$ cat config.mk
export PLATFORM = asap7
export DESIGN_NAME = note_sequencer_ctrl
export DESIGN_NICKNAME = d
export VERILOG_FILES = /design/src/rtl/tinytone_pkg.sv /design/src/rtl/tempo_counter.sv /design/src/rtl/note_sequencer_ctrl.sv
export SDC_FILE = /design/constraint.sdc
export NUM_CORES = 1
export LEC_CHECK = 0
export BUFFER_PORTS_ARGS = -buffer_cell BUFx2_ASAP7_75t_R
export CAP_MARGIN = 40
export CORE_ASPECT_RATIO = 0.75
export CORE_MARGIN = 1
export CORE_UTILIZATION = 55
export CORNER = WC
export DETAILED_ROUTE_END_ITERATION = 7
export GPL_ROUTABILITY_DRIVEN = 0
export HOLD_SLACK_MARGIN = 12.0
export PLACE_DENSITY = 0.75
export SLEW_MARGIN = 40
export SYNTH_ARGS = -nofsm -noshare
export SYNTH_HDL_FRONTEND = slang
export SYNTH_SLANG_ARGS = --single-unit
$ cat constraint.sdc
# times in ps, capacitances in fF
create_clock -name clk_i -period 1266 [get_ports clk_i]
set_clock_uncertainty 20 [all_clocks]
set_input_delay 189.9 -clock clk_i [delete_from_list [all_inputs] [get_ports clk_i]]
set_output_delay 189.9 -clock clk_i [all_outputs]
set_load 3 [all_outputs]
$ cat src/rtl/tinytone_pkg.sv
// Shared types and defaults for the tinytone run-time controller.
package tinytone_pkg;

  typedef enum logic [1:0] {
    ST_IDLE   = 2'd0,
    ST_SOUND  = 2'd1,
    ST_GAP    = 2'd2,
    ST_PAUSED = 2'd3
  } seq_state_e;

  localparam int unsigned CNT_BW_DEFAULT  = 24;
  localparam int unsigned IDX_BW_DEFAULT  = 6;
  localparam int unsigned SEQ_LEN_DEFAULT = 32;

  localparam logic [23:0] TEMPO_DEFAULT = 24'd2400000;
  localparam logic [23:0] GAP_DEFAULT   = 24'd240000;

endpackage

$ cat src/rtl/tempo_counter.sv
// Slot counter with latched (clamped) tempo/gap and the sound->gap and
// end-of-slot compare flags.
module tempo_counter #(
  parameter int unsigned CNT_BW = 24
) (
  input  logic              clk_i,
  input  logic              rst_i,
  input  logic              load_i,
  input  logic              en_i,
  input  logic [CNT_BW-1:0] tempo_i,
  input  logic [CNT_BW-1:0] gap_i,
  output logic              gap_zero_o,
  output logic              gap_hit_o,
  output logic              slot_end_o
);

  localparam logic [CNT_BW-1:0] ONE = CNT_BW'(1);

  logic [CNT_BW-1:0] cnt_q, cnt_d;
  logic [CNT_BW-1:0] tempo_l_q, tempo_l_d;
  logic [CNT_BW-1:0] gap_l_q, gap_l_d;
  logic [CNT_BW-1:0] tempo_clamp;
  logic [CNT_BW-1:0] gap_clamp;

  // Tempo of 0 is treated as 1; gap is capped so the gate lasts >= 1 cycle.
  always_comb begin
    tempo_clamp = (tempo_i == '0) ? ONE : tempo_i;
    gap_clamp   = (gap_i > (tempo_clamp - ONE)) ? (tempo_clamp - ONE) : gap_i;
  end

  always_comb begin
    cnt_d     = cnt_q;
    tempo_l_d = tempo_l_q;
    gap_l_d   = gap_l_q;
    if (load_i) begin
      cnt_d     = '0;
      tempo_l_d = tempo_clamp;
      gap_l_d   = gap_clamp;
    end else if (en_i) begin
      cnt_d = cnt_q + ONE;
    end
  end

  always_ff @(posedge clk_i or posedge rst_i) begin
    if (rst_i) begin
      cnt_q     <= '0;
      tempo_l_q <= '0;
      gap_l_q   <= '0;
    end else begin
      cnt_q     <= cnt_d;
      tempo_l_q <= tempo_l_d;
      gap_l_q   <= gap_l_d;
    end
  end

  always_comb begin
    gap_zero_o = (gap_l_q == '0);
    gap_hit_o  = !gap_zero_o && (cnt_q == (tempo_l_q - gap_l_q - ONE));
    slot_end_o = (cnt_q == (tempo_l_q - ONE));
  end

endmodule

$ cat src/rtl/note_sequencer_ctrl.sv
// Run-time sequencer: steps the note index, emits note-on, gate, busy and
// done with start/stop/pause/loop control and a programmable tempo.
module note_sequencer_ctrl
  import tinytone_pkg::*;
#(
  parameter int unsigned CNT_BW  = CNT_BW_DEFAULT,
  parameter int unsigned IDX_BW  = IDX_BW_DEFAULT,
  parameter int unsigned SEQ_LEN = SEQ_LEN_DEFAULT
) (
  input  logic              clk_i,
  input  logic              rst_i,
  input  logic              start_i,
  input  logic              stop_i,
  input  logic              pause_i,
  input  logic              loop_i,
  input  logic [CNT_BW-1:0] tempo_i,
  input  logic [CNT_BW-1:0] gap_i,
  output logic [IDX_BW-1:0] note_index_o,
  output logic              note_on_o,
  output logic              gate_o,
  output logic              busy_o,
  output logic              done_o
);

  localparam logic [IDX_BW-1:0] LAST_IDX = IDX_BW'(SEQ_LEN - 1);

  seq_state_e        state_q, state_d;
  seq_state_e        resume_q, resume_d;
  logic [IDX_BW-1:0] idx_q, idx_d;
  logic              note_on_q, note_on_d;
  logic              gate_q, gate_d;
  logic              busy_q, busy_d;
  logic              done_q, done_d;

  logic load;
  logic advance;
  logic cnt_en;
  logic gap_zero;
  logic gap_hit;
  logic slot_end;

  tempo_counter #(
    .CNT_BW(CNT_BW)
  ) u_tempo_counter (
    .clk_i      (clk_i),
    .rst_i      (rst_i),
    .load_i     (load),
    .en_i       (cnt_en),
    .tempo_i    (tempo_i),
    .gap_i      (gap_i),
    .gap_zero_o (gap_zero),
    .gap_hit_o  (gap_hit),
    .slot_end_o (slot_end)
  );

  // A pause landing on a transition cycle holds the counter there, so the
  // transition fires on the first counting cycle after release.
  always_comb begin
    cnt_en = ((state_q == ST_SOUND) || (state_q == ST_GAP)) && !stop_i &&
             !(pause_i && (gap_hit || slot_end));
  end

  always_comb begin
    state_d   = state_q;
    resume_d  = resume_q;
    idx_d     = idx_q;
    note_on_d = 1'b0;
    done_d    = 1'b0;
    load      = 1'b0;
    advance   = 1'b0;

    if (stop_i) begin
      state_d = ST_IDLE;
      idx_d   = '0;
    end else if (start_i) begin
      state_d   = ST_SOUND;
      idx_d     = '0;
      load      = 1'b1;
      note_on_d = 1'b1;
    end else begin
      case (state_q)
        ST_SOUND: begin
          if (pause_i) begin
            state_d  = ST_PAUSED;
            resume_d = ST_SOUND;
          end else if (gap_hit) begin
            state_d = ST_GAP;
          end else if (gap_zero && slot_end) begin
            advance = 1'b1;
          end
        end
        ST_GAP: begin
          if (pause_i) begin
            state_d  = ST_PAUSED;
            resume_d = ST_GAP;
          end else if (slot_end) begin
            advance = 1'b1;
          end
        end
        ST_PAUSED: begin
          if (!pause_i) begin
            state_d = resume_q;
          end
        end
        default: begin
          state_d = ST_IDLE;
        end
      endcase

      if (advance) begin
        if (idx_q != LAST_IDX) begin
          idx_d     = idx_q + IDX_BW'(1);
          state_d   = ST_SOUND;
          load      = 1'b1;
          note_on_d = 1'b1;
        end else if (loop_i) begin
          idx_d     = '0;
          state_d   = ST_SOUND;
          load      = 1'b1;
          note_on_d = 1'b1;
        end else begin
          state_d = ST_IDLE;
          done_d  = 1'b1;
        end
      end
    end

    gate_d = (state_d == ST_SOUND);
    busy_d = (state_d != ST_IDLE);
  end

  always_ff @(posedge clk_i or posedge rst_i) begin
    if (rst_i) begin
      state_q   <= ST_IDLE;
      resume_q  <= ST_SOUND;
      idx_q     <= '0;
      note_on_q <= 1'b0;
      gate_q    <= 1'b0;
      busy_q    <= 1'b0;
      done_q    <= 1'b0;
    end else begin
      state_q   <= state_d;
      resume_q  <= resume_d;
      idx_q     <= idx_d;
      note_on_q <= note_on_d;
      gate_q    <= gate_d;
      busy_q    <= busy_d;
      done_q    <= done_d;
    end
  end

  assign note_index_o = idx_q;
  assign note_on_o    = note_on_q;
  assign gate_o       = gate_q;
  assign busy_o       = busy_q;
  assign done_o       = done_q;

endmodule

==> results.ini, run 1 <==
[global_route]
grt_max_degree = 61
grt_pass1_vias = 8411
grt_pass1_wl_mm = 4.118
gr-total-overflow = 0
grt_usage_pct = 10.18

[hold_path]
hp-class = reg2reg

[setup_path]
cp.required_ps = 1314
worstSetupPathType = reg2reg
cp.arrival_ps = 1133
cp-end-kind = flip-flop
cp_max_fo = 11
start_kind = flip-flop

[synthesis]
yosysWarnings = 1
netlist_area_sq_um = 132.2
ys_seq_area_share_pct = 24.66
synth_area_leader_cell = DFFASRHQNx1
synth_area_per_cell_sq_um = 0.1276
ys_types = 46
synth_area_leaders = DFFASRHQNx1 25%, XNOR2x2 11%, AO21x1 5.6%
synth_top_area_share_pct = 24.66
synth-seq-cells = 86
synthArstFlopShare_pct = 100.0
syn_inst = 1036
ys_dominant_reg_cell = DFFASRHQNx1

[route]
vias = 9871
remaining_drc_errors = 0
antenna_left = 0
wl_per_cell_um = 2.071
drt_iter0_drc = 286
wl_m4_um = 243
wl_m2_mm = 1.172
routed-wl-m3_mm = 1.152
avgViaCountPerCell = 7.840
routed_wl_mm = 2.607
first_pass_iters = 4

[power]
power.density_mw_per_mm2 = 1644
p_leak_nw = 1419
total_power_uw = 234.8
ir_drop_mv = 0.5785

[cts]
cts_max_path_buffers = 2
ctsHoldBuffers = 0
htree_num_levels = 3
cts_resized = 0
insertion_delay_ps = 100
cts_setup_buffers = 0
cts.clk_slew.worst_paths_ps = 50
numClockSinks = 86
cts_root_buf = BUFx4
cts_tree = built
cts_buffers = 9

[sta]
fin_crit_sh_pct = 85.70
drv_slew = 0
fin_ws_ps = 181.1
maxSlewHeadroom_pct = 50.98
fmaxAchievable_mhz = 921.7
rsz0062_at_grt = false
tns_ps = 0
period_needed_ps = 1085
worst-slew-pin-transition_ps = 156.9
finalHoldViolations = 0
setup_viol = 0

[run]
drv_cap = 0

[floorplan]
start_util_pct = 55.91
die_w_um = 19.90
ios = 64
fp-row-count = 49
core_area_sq_um = 236.5
die_area_sq_um = 307.0
fp.dieH_um = 15.43

[status]
outcome = complete, no violations

[finish]
final_core_util_pct = 60.40
final_common_cell = XNOR2x2
area_growth_pct = 8.029
final_nets = 1211
antenna_cells = 0
layout-drive-gt1-share_pct = 38.24
fillCellCount = 1293
layout_common_cells = 94 x XNOR2x2, 92 x INVx1, 86 x DFFASRHQNx1, 86 x TIEHIx1, 84 x AO21x1

[place]
pre_cts_ws_ps = 193.1
dp_hpwl_mm = 2.109
port_buffers = 63

==> critical path, stage by stage, from the launching register on <==
cell and delay [ps]:
DFFASRHQNx1 156, INVx1 56, AND2x2 46, FAx1 36, MAJx2 57, OA211x2 62, OR2x2 47, OA211x2 60
XNOR2x1 42, OR4x1 66, OR5x1 75, OR5x1 85, NAND2x1 51, BUFx3 51, BUFx3 38, BUFx3 39
OR4x1 29, AND3x1 36
==> cell families (layout without fill, tap and decap cells) <==
| kind of cell | after synthesis | count (layout) | share of synthesized area [%] |
|---|---|---|---|
| compound gates | 296 | 296 | 25.71 |
| xor+xnor | 125 | 125 | 15.19 |
| fa+ha+maj | 12 | 12 | 1.246 |
| buf+inv | 147 | 187 | 6.606 |
| flops | 86 | 86 | 24.66 |
| other cells | 1 | 86 | 0.03308 |
| simple gates | 369 | 369 | 26.57 |
==> cell type report <==
cell class / instances / area, sq um / area share [%]
Clock buffer: 10 / 0.9914 / 0.6942
Clock inverter: 6 / 0.8602 / 0.6023
Inverter: 95 / 4.272 / 2.991
Multi-Input combinational cell: 802 / 90.83 / 63.60
Sequential cell: 86 / 32.60 / 22.83
Tap cell: 98 / 2.858 / 2.001
Tie cell: 86 / 3.762 / 2.634
Timing Repair Buffer: 76 / 6.648 / 4.655
==> sequential cells by signal, indices dropped and copies added, names as in the netlist <==
signal	flops
u_tempo_counter.cnt_q	24
resume_q	2
note_on_o	1
done_o	1
gate_o	1
note_index_o	6
u_tempo_counter.tempo_l_q	24
state_q	2
u_tempo_counter.gap_l_q	24
busy_o	1
==> cell usage after synthesis, types with 8 or more instances <==
cell         count
OA211x2         37
AOI211x1         8
OR3x1           31
OA21x2          66
XOR2x2          29
NAND2x1         54
OR2x2           44
OAI21x1         18
OAI22x1         22
AO221x1         11
BUFx2           28
INVx1           93
OR4x1           22
AND2x2          51
AOI21x1         14
MAJx2           11
XNOR2x2         94
BUFx3           15
DFFASRHQNx1     86
NOR2x1          54
AND4x1          31
AND3x1          48
AO21x1          84
AND5x1          12
AO22x1          11
AO32x1           9
==> worst paths after layout <==
kind                                                   start                    endpoint  slack, ps  cells after the start
worst max-delay path            u_tempo_counter.tempo_l_q[0]    u_tempo_counter.cnt_q[7]        181                     17
worst min-delay path                             resume_q[0]                 resume_q[0]         71                      1
worst max register to register  u_tempo_counter.tempo_l_q[0]    u_tempo_counter.cnt_q[7]        181                     17
worst min register to register                   resume_q[0]                 resume_q[0]         71                      1
max in group asynchronous                              rst_i  u_tempo_counter.gap_l_q[8]        979                      4
min in group asynchronous                              rst_i   u_tempo_counter.cnt_q[22]         72                      2
==> per-layer routing <==
metal / global-route usage, % / vias up / part of all wire, %
M3: 18.00 / 555 / 44
M5: 1.584 / 0 / 1.5
M1: - / 3811 / -
M6: 0 / 0 / 0
M4: 2.255 / 47 / 9.3
M7: 0 / - / 0
M2: 28.23 / 5458 / 45
==> metrics by stage <==
step                      instance area (sq um)  std cells  hold WS (ps)
after floorplan                           135.9       1121         63.96
after global placement                    139.2       1233         67.22
after detailed placement                  140.4       1241         70.67
after CTS                                 142.3       1257         69.59
after global routing                      142.8       1259         66.09
final                                     142.8       1259         70.55
==> where the power goes <==
group	internal (mW)	total, mW	switching (mW)
sequential	0.0537	0.0672	0.0133
clock	0.0134	0.0389	0.0255
combinational	0.0699	0.129	0.0576
total	0.137	0.235	0.0964
No activity file was read; power rests on OpenSTA's default activity.
==> inputs of run 2 (changes only) <==
--- a/config.mk
+++ b/config.mk
@@ -7,14 +7,15 @@
 export LEC_CHECK = 0
 export BUFFER_PORTS_ARGS = -buffer_cell BUFx2_ASAP7_75t_R
 export CAP_MARGIN = 40
+export CELL_PAD_IN_SITES_DETAIL_PLACEMENT = 2
+export CELL_PAD_IN_SITES_GLOBAL_PLACEMENT = 2
 export CORE_ASPECT_RATIO = 0.75
-export CORE_MARGIN = 1
-export CORE_UTILIZATION = 55
+export CORE_UTILIZATION = 41
 export CORNER = WC
 export DETAILED_ROUTE_END_ITERATION = 7
 export GPL_ROUTABILITY_DRIVEN = 0
 export HOLD_SLACK_MARGIN = 12.0
-export PLACE_DENSITY = 0.75
+export PLACE_DENSITY_LB_ADDON = 0.1
 export SLEW_MARGIN = 40
 export SYNTH_ARGS = -nofsm -noshare
 export SYNTH_HDL_FRONTEND = slang
==> run 2 against run 1 <==
  * Highest routed layer unchanged
  * Largest power group unchanged
  * Clock-buffer cell count is the same
  * Design area grew 0.11%
  * Critical path depth shrank 1
  * Total power shrank 0.16%
  * Critical endpoint unchanged
  * Die area grew 30%
  * Non-clock buffer count is the same
==> results.ini, run 2 (synthesis gave the netlist of run 1 again) <==
[setup_path]
r2r-start = u_tempo_counter.tempo_l_q[1]  ; was u_tempo_counter.tempo_l_q[0]
rrSetupSlack_ps = 206  ; was 181 ps
cp.arrival_ps = 1111  ; was 1133 ps
worstSetupPathType = reg2reg  ; unchanged
crit_chain = INVx2 -> FAx1 -> MAJx2 -> OA211x2 -> OR2x2 -> OA211x2 -> XNOR2x1 -> OR4x1 -> OR5x1 -> OR5x1 -> NAND2x1 -> BUFx3 -> BUFx3 -> BUFx3 -> OR4x1 -> AND3x1  ; was INVx1 -> AND2x2 -> FAx1 -> MAJx2 -> OA211x2 -> OR2x2 -> OA211x2 -> XNOR2x1 -> OR4x1 -> OR5x1 -> OR5x1 -> NAND2x1 -> BUFx3 -> BUFx3 -> BUFx3 -> OR4x1 -> AND3x1
crit_top_cell = BUFx3  ; unchanged
cp.required_ps = 1317  ; was 1314 ps
crit_slowest_cell = DFFASRHQNx1  ; unchanged
regToRegEndpoint = u_tempo_counter.cnt_q[7]  ; unchanged
r2r.worst_path.cells = 16  ; was 17
cp_max_fo = 9  ; was 11
crit_start = u_tempo_counter.tempo_l_q[1]  ; was u_tempo_counter.tempo_l_q[0]
endpoint = u_tempo_counter.cnt_q[7]  ; unchanged
start_kind = flip-flop  ; unchanged
cp-end-kind = flip-flop  ; unchanged
max_stage_delay_ps = 150  ; was 156 ps

[finish]
layout-drive-gt1-share_pct = 38.24  ; unchanged
stdcell_count = 1275  ; was 1259
fillCellCount = 2098  ; was 1293
area_growth_pct = 8.150  ; was 8.029%
final_core_util_pct = 44.92  ; was 60.40%
final_nets = 1211  ; unchanged
finalInstanceArea_sq_um = 143.0  ; was 142.8 sq um
largest_registers = u_tempo_counter.cnt_q (24), u_tempo_counter.gap_l_q (24), u_tempo_counter.tempo_l_q (24)  ; unchanged
final_common_cell = XNOR2x2  ; unchanged
antenna_cells = 0  ; unchanged
layout_common_cells = 94 x XNOR2x2, 92 x INVx1, 86 x DFFASRHQNx1, 86 x TIEHIx1, 84 x AO21x1  ; unchanged

[place]
port_buffers = 63  ; unchanged
dp_hpwl_mm = 2.561  ; was 2.109 mm
dp_cells = 1259  ; was 1241
pre_cts_ws_ps = 175.9  ; was 193.1 ps
placed_area_sq_um = 141.2  ; was 140.4 sq um

[cts]
cts_resized = 0  ; unchanged
htree_num_levels = 3  ; unchanged
cts_buffers = 9  ; unchanged
insertion_delay_ps = 102  ; was 100 ps
ctsHoldBuffers = 0  ; unchanged
cts.clk_slew.worst_paths_ps = 43  ; was 50 ps
numClockSinks = 86  ; unchanged
cts_setup_buffers = 0  ; unchanged
cts_max_path_buffers = 2  ; unchanged
cts_tree = built  ; unchanged
cts_root_buf = BUFx4  ; unchanged

[sta]
fin_crit_sh_pct = 83.69  ; was 85.70%
setup_viol = 0  ; unchanged
rsz0062_at_grt = false  ; unchanged
worst-slew-pin-transition_ps = 161.6  ; was 156.9 ps
period_needed_ps = 1060  ; was 1085 ps
finalHoldViolations = 0  ; unchanged
fin_ws_ps = 206.5  ; was 181.1 ps
maxSlewHeadroom_pct = 49.49  ; was 50.98%
tns_ps = 0  ; unchanged
whs_ps = 68.95  ; was 70.55 ps
fmaxAchievable_mhz = 943.8  ; was 921.7 MHz
drv_slew = 0  ; unchanged

[global_route]
grt_usage_pct = 9.522  ; was 10.18%
grt_pass1_wl_mm = 4.825  ; was 4.118 mm
grt_pass1_vias = 9084  ; was 8411
gr-total-overflow = 0  ; unchanged
grt_max_degree = 61  ; unchanged

[route]
wl_m4_um = 112  ; was 243 um
routed_wl_mm = 3.104  ; was 2.607 mm
avgViaCountPerCell = 7.673  ; was 7.840
antenna_left = 0  ; unchanged
vias = 9783  ; was 9871
first_pass_iters = 2  ; was 4
remaining_drc_errors = 0  ; unchanged
wl_per_cell_um = 2.435  ; was 2.071 um
routed.top_layer = M5  ; unchanged
drt_iter0_drc = 242  ; was 286
wl_m2_mm = 1.571  ; was 1.172 mm
routed-wl-m3_mm = 1.372  ; was 1.152 mm

[power]
total_power_uw = 234.4  ; was 234.8 uW
ir_drop_mv = 0.5226  ; was 0.5785 mV
power.density_mw_per_mm2 = 1639  ; was 1644 mW/mm^2
p_leak_nw = 1410  ; was 1419 nW

[status]
outcome = complete, no violations  ; unchanged

[run]
drv_cap = 0  ; unchanged

[floorplan]
fp-row-count = 57  ; was 49
core_area_sq_um = 318.3  ; was 236.5 sq um
start_util_pct = 41.54  ; was 55.91%
ios = 64  ; unchanged
fp.dieH_um = 17.55  ; was 15.43 um
die_w_um = 22.74  ; was 19.90 um
die_area_sq_um = 399.0  ; was 307.0 sq um

[hold_path]
hp-class = reg2reg  ; unchanged

-- run 2: worst min-delay path by stage --
| stage | startpoint | end | slack, ps | depth (start not counted) |
|---|---|---|---|---|
| 6_report | resume_q[0] | resume_q[0] | 69 | 1 |
| 4_1_cts | resume_q[0] | resume_q[0] | 69 | 1 |
| 5_1_grt | rst_i | u_tempo_counter.tempo_l_q[23] | 68 | 2 |
| 2_1_floorplan | resume_q[0] | resume_q[0] | 64 | 1 |
| 3_5_place_dp | resume_q[0] | resume_q[0] | 70 | 1 |
| 3_3_place_gp | resume_q[0] | resume_q[0] | 69 | 1 |
-- run 2: final cells by class --
| cell class | instances | area, sq um | area share [%] |
|---|---|---|---|
| Clock buffer | 10 | 0.9914 | 0.6934 |
| Clock inverter | 6 | 0.7582 | 0.5302 |
| Multi-Input combinational cell | 802 | 90.83 | 63.53 |
| Timing Repair Buffer | 76 | 6.459 | 4.517 |
| Tap cell | 114 | 3.324 | 2.325 |
| Sequential cell | 86 | 32.60 | 22.80 |
| Tie cell | 86 | 3.762 | 2.631 |
| Inverter | 95 | 4.257 | 2.977 |
-- run 2: worst max-delay path: cells and delay by family (launching register included) --
family	cells	cell delay, ps
XOR/XNOR	1	42
AO/OA/AOI/OAI	2	122
buffers and inverters	4	181
adder cells (fa/ha/maj)	2	112
AND/OR/NAND/NOR	7	397
flip-flops	1	150
-- run 2: where the power goes --
part,switching (mW),internal (mW)
logic,0.0592,0.0696
clock network,0.0244,0.0128
registers,0.0132,0.0537
total,0.0969,0.136
-- run 2: metal layers --
metal | track usage, % | vias up
M7 | 0 | -
M6 | 0 | 0
M5 | 1.441 | 0
M4 | 1.570 | 50
M3 | 17.30 | 265
M2 | 26.31 | 5658
M1 | - | 3810
==> inputs of run 3 (changes only) <==
==> constraint.sdc (replaced) <==
# times in ps, capacitances in fF
create_clock -name clk_i -period 1060 [get_ports clk_i]
set_clock_uncertainty 20 [all_clocks]
set_input_delay 159 -clock clk_i [delete_from_list [all_inputs] [get_ports clk_i]]
set_output_delay 159 -clock clk_i [all_outputs]
set_load 3 [all_outputs]
==> run 3 against run 2 <==
  * Global-route usage is 0.17 points higher
  * Core utilization is 0.16 points higher
  * Sequential share of layout area is 0.083 points lower
  * Design area is 0.37% higher
  * Clock-buffer cell count stayed put
  * Cell count is 0.39% higher
  * Register-to-register slack worse by 94 ps
  * Critical path depth is 1 lower
  * Die area stayed put
  * Sequential power is 18% higher
  * Flip-flop and latch count stayed put
  * Maximum frequency is 12% higher
  * Critical endpoint is now u_tempo_counter.tempo_l_q[12]
  * Highest routed layer unchanged
==> results.ini, run 3 (synthesis gave the netlist of run 1 again) <==
[cts]
cts_resized = 0  ; unchanged
cts_tree = built  ; unchanged
cts_root_buf = BUFx4  ; unchanged
cts_buffers = 9  ; unchanged
insertion_delay_ps = 101  ; was 102 ps
cts_setup_buffers = 0  ; unchanged
htree_num_levels = 3  ; unchanged
ctsHoldBuffers = 0  ; unchanged
cts.clk_slew.worst_paths_ps = 48  ; was 43 ps
numClockSinks = 86  ; unchanged
cts_max_path_buffers = 2  ; unchanged

[global_route]
grt_usage_pct = 9.696  ; was 9.522%
grt_max_degree = 45  ; was 61
use_m2_pct = 26.70  ; was 26.31%
gr-total-overflow = 0  ; unchanged
m3_usage_pct = 17.89  ; was 17.30%
grt_pass1_wl_mm = 4.930  ; was 4.825 mm
grtUsagem4_pct = 1.472  ; was 1.570%
grt_pass1_vias = 9317  ; was 9084
busiest_layer = M2  ; unchanged

[setup_path]
cp-end-kind = flip-flop  ; unchanged
crit_slowest_cell = DFFASRHQNx1  ; unchanged
cp_max_fo = 30  ; was 9
crit_chain = BUFx2 -> AND5x2 -> AND5x2 -> AND5x2 -> XNOR2x1 -> AND3x1 -> AO21x1 -> AND4x1 -> AND4x1 -> AND2x4 -> OAI21x1 -> INVx4 -> BUFx3 -> NAND2x1 -> OA21x2  ; was INVx2 -> FAx1 -> MAJx2 -> OA211x2 -> OR2x2 -> OA211x2 -> XNOR2x1 -> OR4x1 -> OR5x1 -> OR5x1 -> NAND2x1 -> BUFx3 -> BUFx3 -> BUFx3 -> OR4x1 -> AND3x1
cp.required_ps = 1134  ; was 1317 ps
max_stage_delay_ps = 96  ; was 150 ps
crit_top_cell = AND5x2  ; was BUFx3
start_kind = flip-flop  ; unchanged
cp.arrival_ps = 1022  ; was 1111 ps
crit_family = simple AND/OR/NAND/NOR gates  ; unchanged
worstSetupPathType = reg2reg  ; unchanged
path_buf_inv = 3  ; was 4

[finish]
layout_common_cells = 94 x XNOR2x2, 92 x INVx1, 86 x DFFASRHQNx1, 86 x TIEHIx1, 84 x AO21x1  ; unchanged
seq_area_sq_um = 32.60  ; unchanged
antenna_cells = 0  ; unchanged
stdcell_count = 1280  ; was 1275
fillCellCount = 2097  ; was 2098
final_nets = 1217  ; was 1211
area_growth_pct = 8.547  ; was 8.150%
largest_registers = u_tempo_counter.cnt_q (24), u_tempo_counter.gap_l_q (24), u_tempo_counter.tempo_l_q (24)  ; unchanged
multi_input_area_sq_um = 90.83  ; unchanged
layout-drive-gt1-share_pct = 38.51  ; was 38.24%
final_common_cell = XNOR2x2  ; unchanged
finalInstanceArea_sq_um = 143.5  ; was 143.0 sq um

[floorplan]
core_area_sq_um = 318.3  ; unchanged
ios = 64  ; unchanged
die_w_um = 22.74  ; unchanged
fp-row-count = 57  ; unchanged
die_area_sq_um = 399.0  ; unchanged
fp.dieH_um = 17.55  ; unchanged
start_util_pct = 41.54  ; unchanged

[route]
first_pass_iters = 4  ; was 2
avgViaCountPerCell = 7.682  ; was 7.673
wl_per_cell_um = 2.477  ; was 2.435 um
remaining_drc_errors = 0  ; unchanged
drt_iter0_drc = 231  ; was 242
antenna_left = 0  ; unchanged
vias = 9833  ; was 9783
routed_wl_mm = 3.170  ; was 3.104 mm

[sta]
fin_crit_sh_pct = 89.41  ; was 83.69%
setup_viol = 0  ; unchanged
worst-slew-pin-transition_ps = 169.1  ; was 161.6 ps
rsz0062_at_grt = false  ; unchanged
drv_slew = 0  ; unchanged
tns_ps = 0  ; unchanged
period_needed_ps = 947.8  ; was 1060 ps
fmaxAchievable_mhz = 1055  ; was 943.8 MHz
finalHoldViolations = 0  ; unchanged
maxSlewHeadroom_pct = 47.17  ; was 49.49%

[hold_path]
hp-class = in2async  ; was reg2reg

[place]
port_buffers = 63  ; unchanged
placed_area_sq_um = 141.2  ; about the same
dp_cells = 1263  ; was 1259
dp_hpwl_mm = 2.630  ; was 2.561 mm

[power]
power.density_mw_per_mm2 = 1975  ; was 1639 mW/mm^2
ir_drop_mv = 0.5938  ; was 0.5226 mV
p_leak_nw = 1415  ; was 1410 nW

[status]
outcome = complete, no violations  ; unchanged

[run]
drv_cap = 0  ; unchanged

## run 3: routing by layer
layer	routed length (um)	vias up
M5	43	0
M1	-	3822
M6	0	0
M7	0	-
M3	1414	280
M2	1586	5681
M4	127	50
## run 3: through the flow
| stage | hold slack (ps) | util [%] | setup slack, ps | power, mW |
|---|---|---|---|---|
| 3_3_place_gp | 67.93 | 44.18 | 66.37 | 0.2358 |
| 3_5_place_dp | 67.79 | 44.36 | 53.91 | 0.2376 |
| 6_report | 43.04 | 45.09 | 112.2 | 0.2835 |
| 4_1_cts | 42.50 | 44.94 | 109.2 | 0.2844 |
| 2_1_floorplan | 63.96 | - | 149.3 | 0.2173 |
| 5_1_grt | 36.35 | 45.09 | 71.27 | 0.2956 |
## run 3: report_power, final
group	switching, mW	internal [mW]	total, mW	leakage, nW
combinational	0.0721	0.0837	0.157	1190
clock	0.0296	0.0176	0.0472	27.8
sequential	0.0150	0.0641	0.0793	193
total	0.117	0.166	0.283	1420
## run 3: worst paths after layout
| path | startpoint | slack (ps) | depth (start not counted) | end |
|---|---|---|---|---|
| worst min register to register | resume_q[0] | 67 | 1 | resume_q[0] |
| worst max-delay path | u_tempo_counter.tempo_l_q[0] | 112 | 15 | u_tempo_counter.tempo_l_q[12] |
| worst max register to register | u_tempo_counter.tempo_l_q[0] | 112 | 15 | u_tempo_counter.tempo_l_q[12] |
| max in group asynchronous | rst_i | 791 | 5 | u_tempo_counter.gap_l_q[18] |
| worst min-delay path | rst_i | 43 | 2 | u_tempo_counter.tempo_l_q[23] |
| min in group clk_i | resume_q[0] | 67 | 1 | resume_q[0] |
## run 3: cell type report
class / instances / area share [%]
multi-input cells: 802 / 63.29
flip-flops and latches: 86 / 22.72
repair buffers: 82 / 4.795
inverters: 95 / 2.967
tie cells: 86 / 2.621
well taps: 114 / 2.316
clock buffers: 10 / 0.7823
clock inverters: 5 / 0.5080
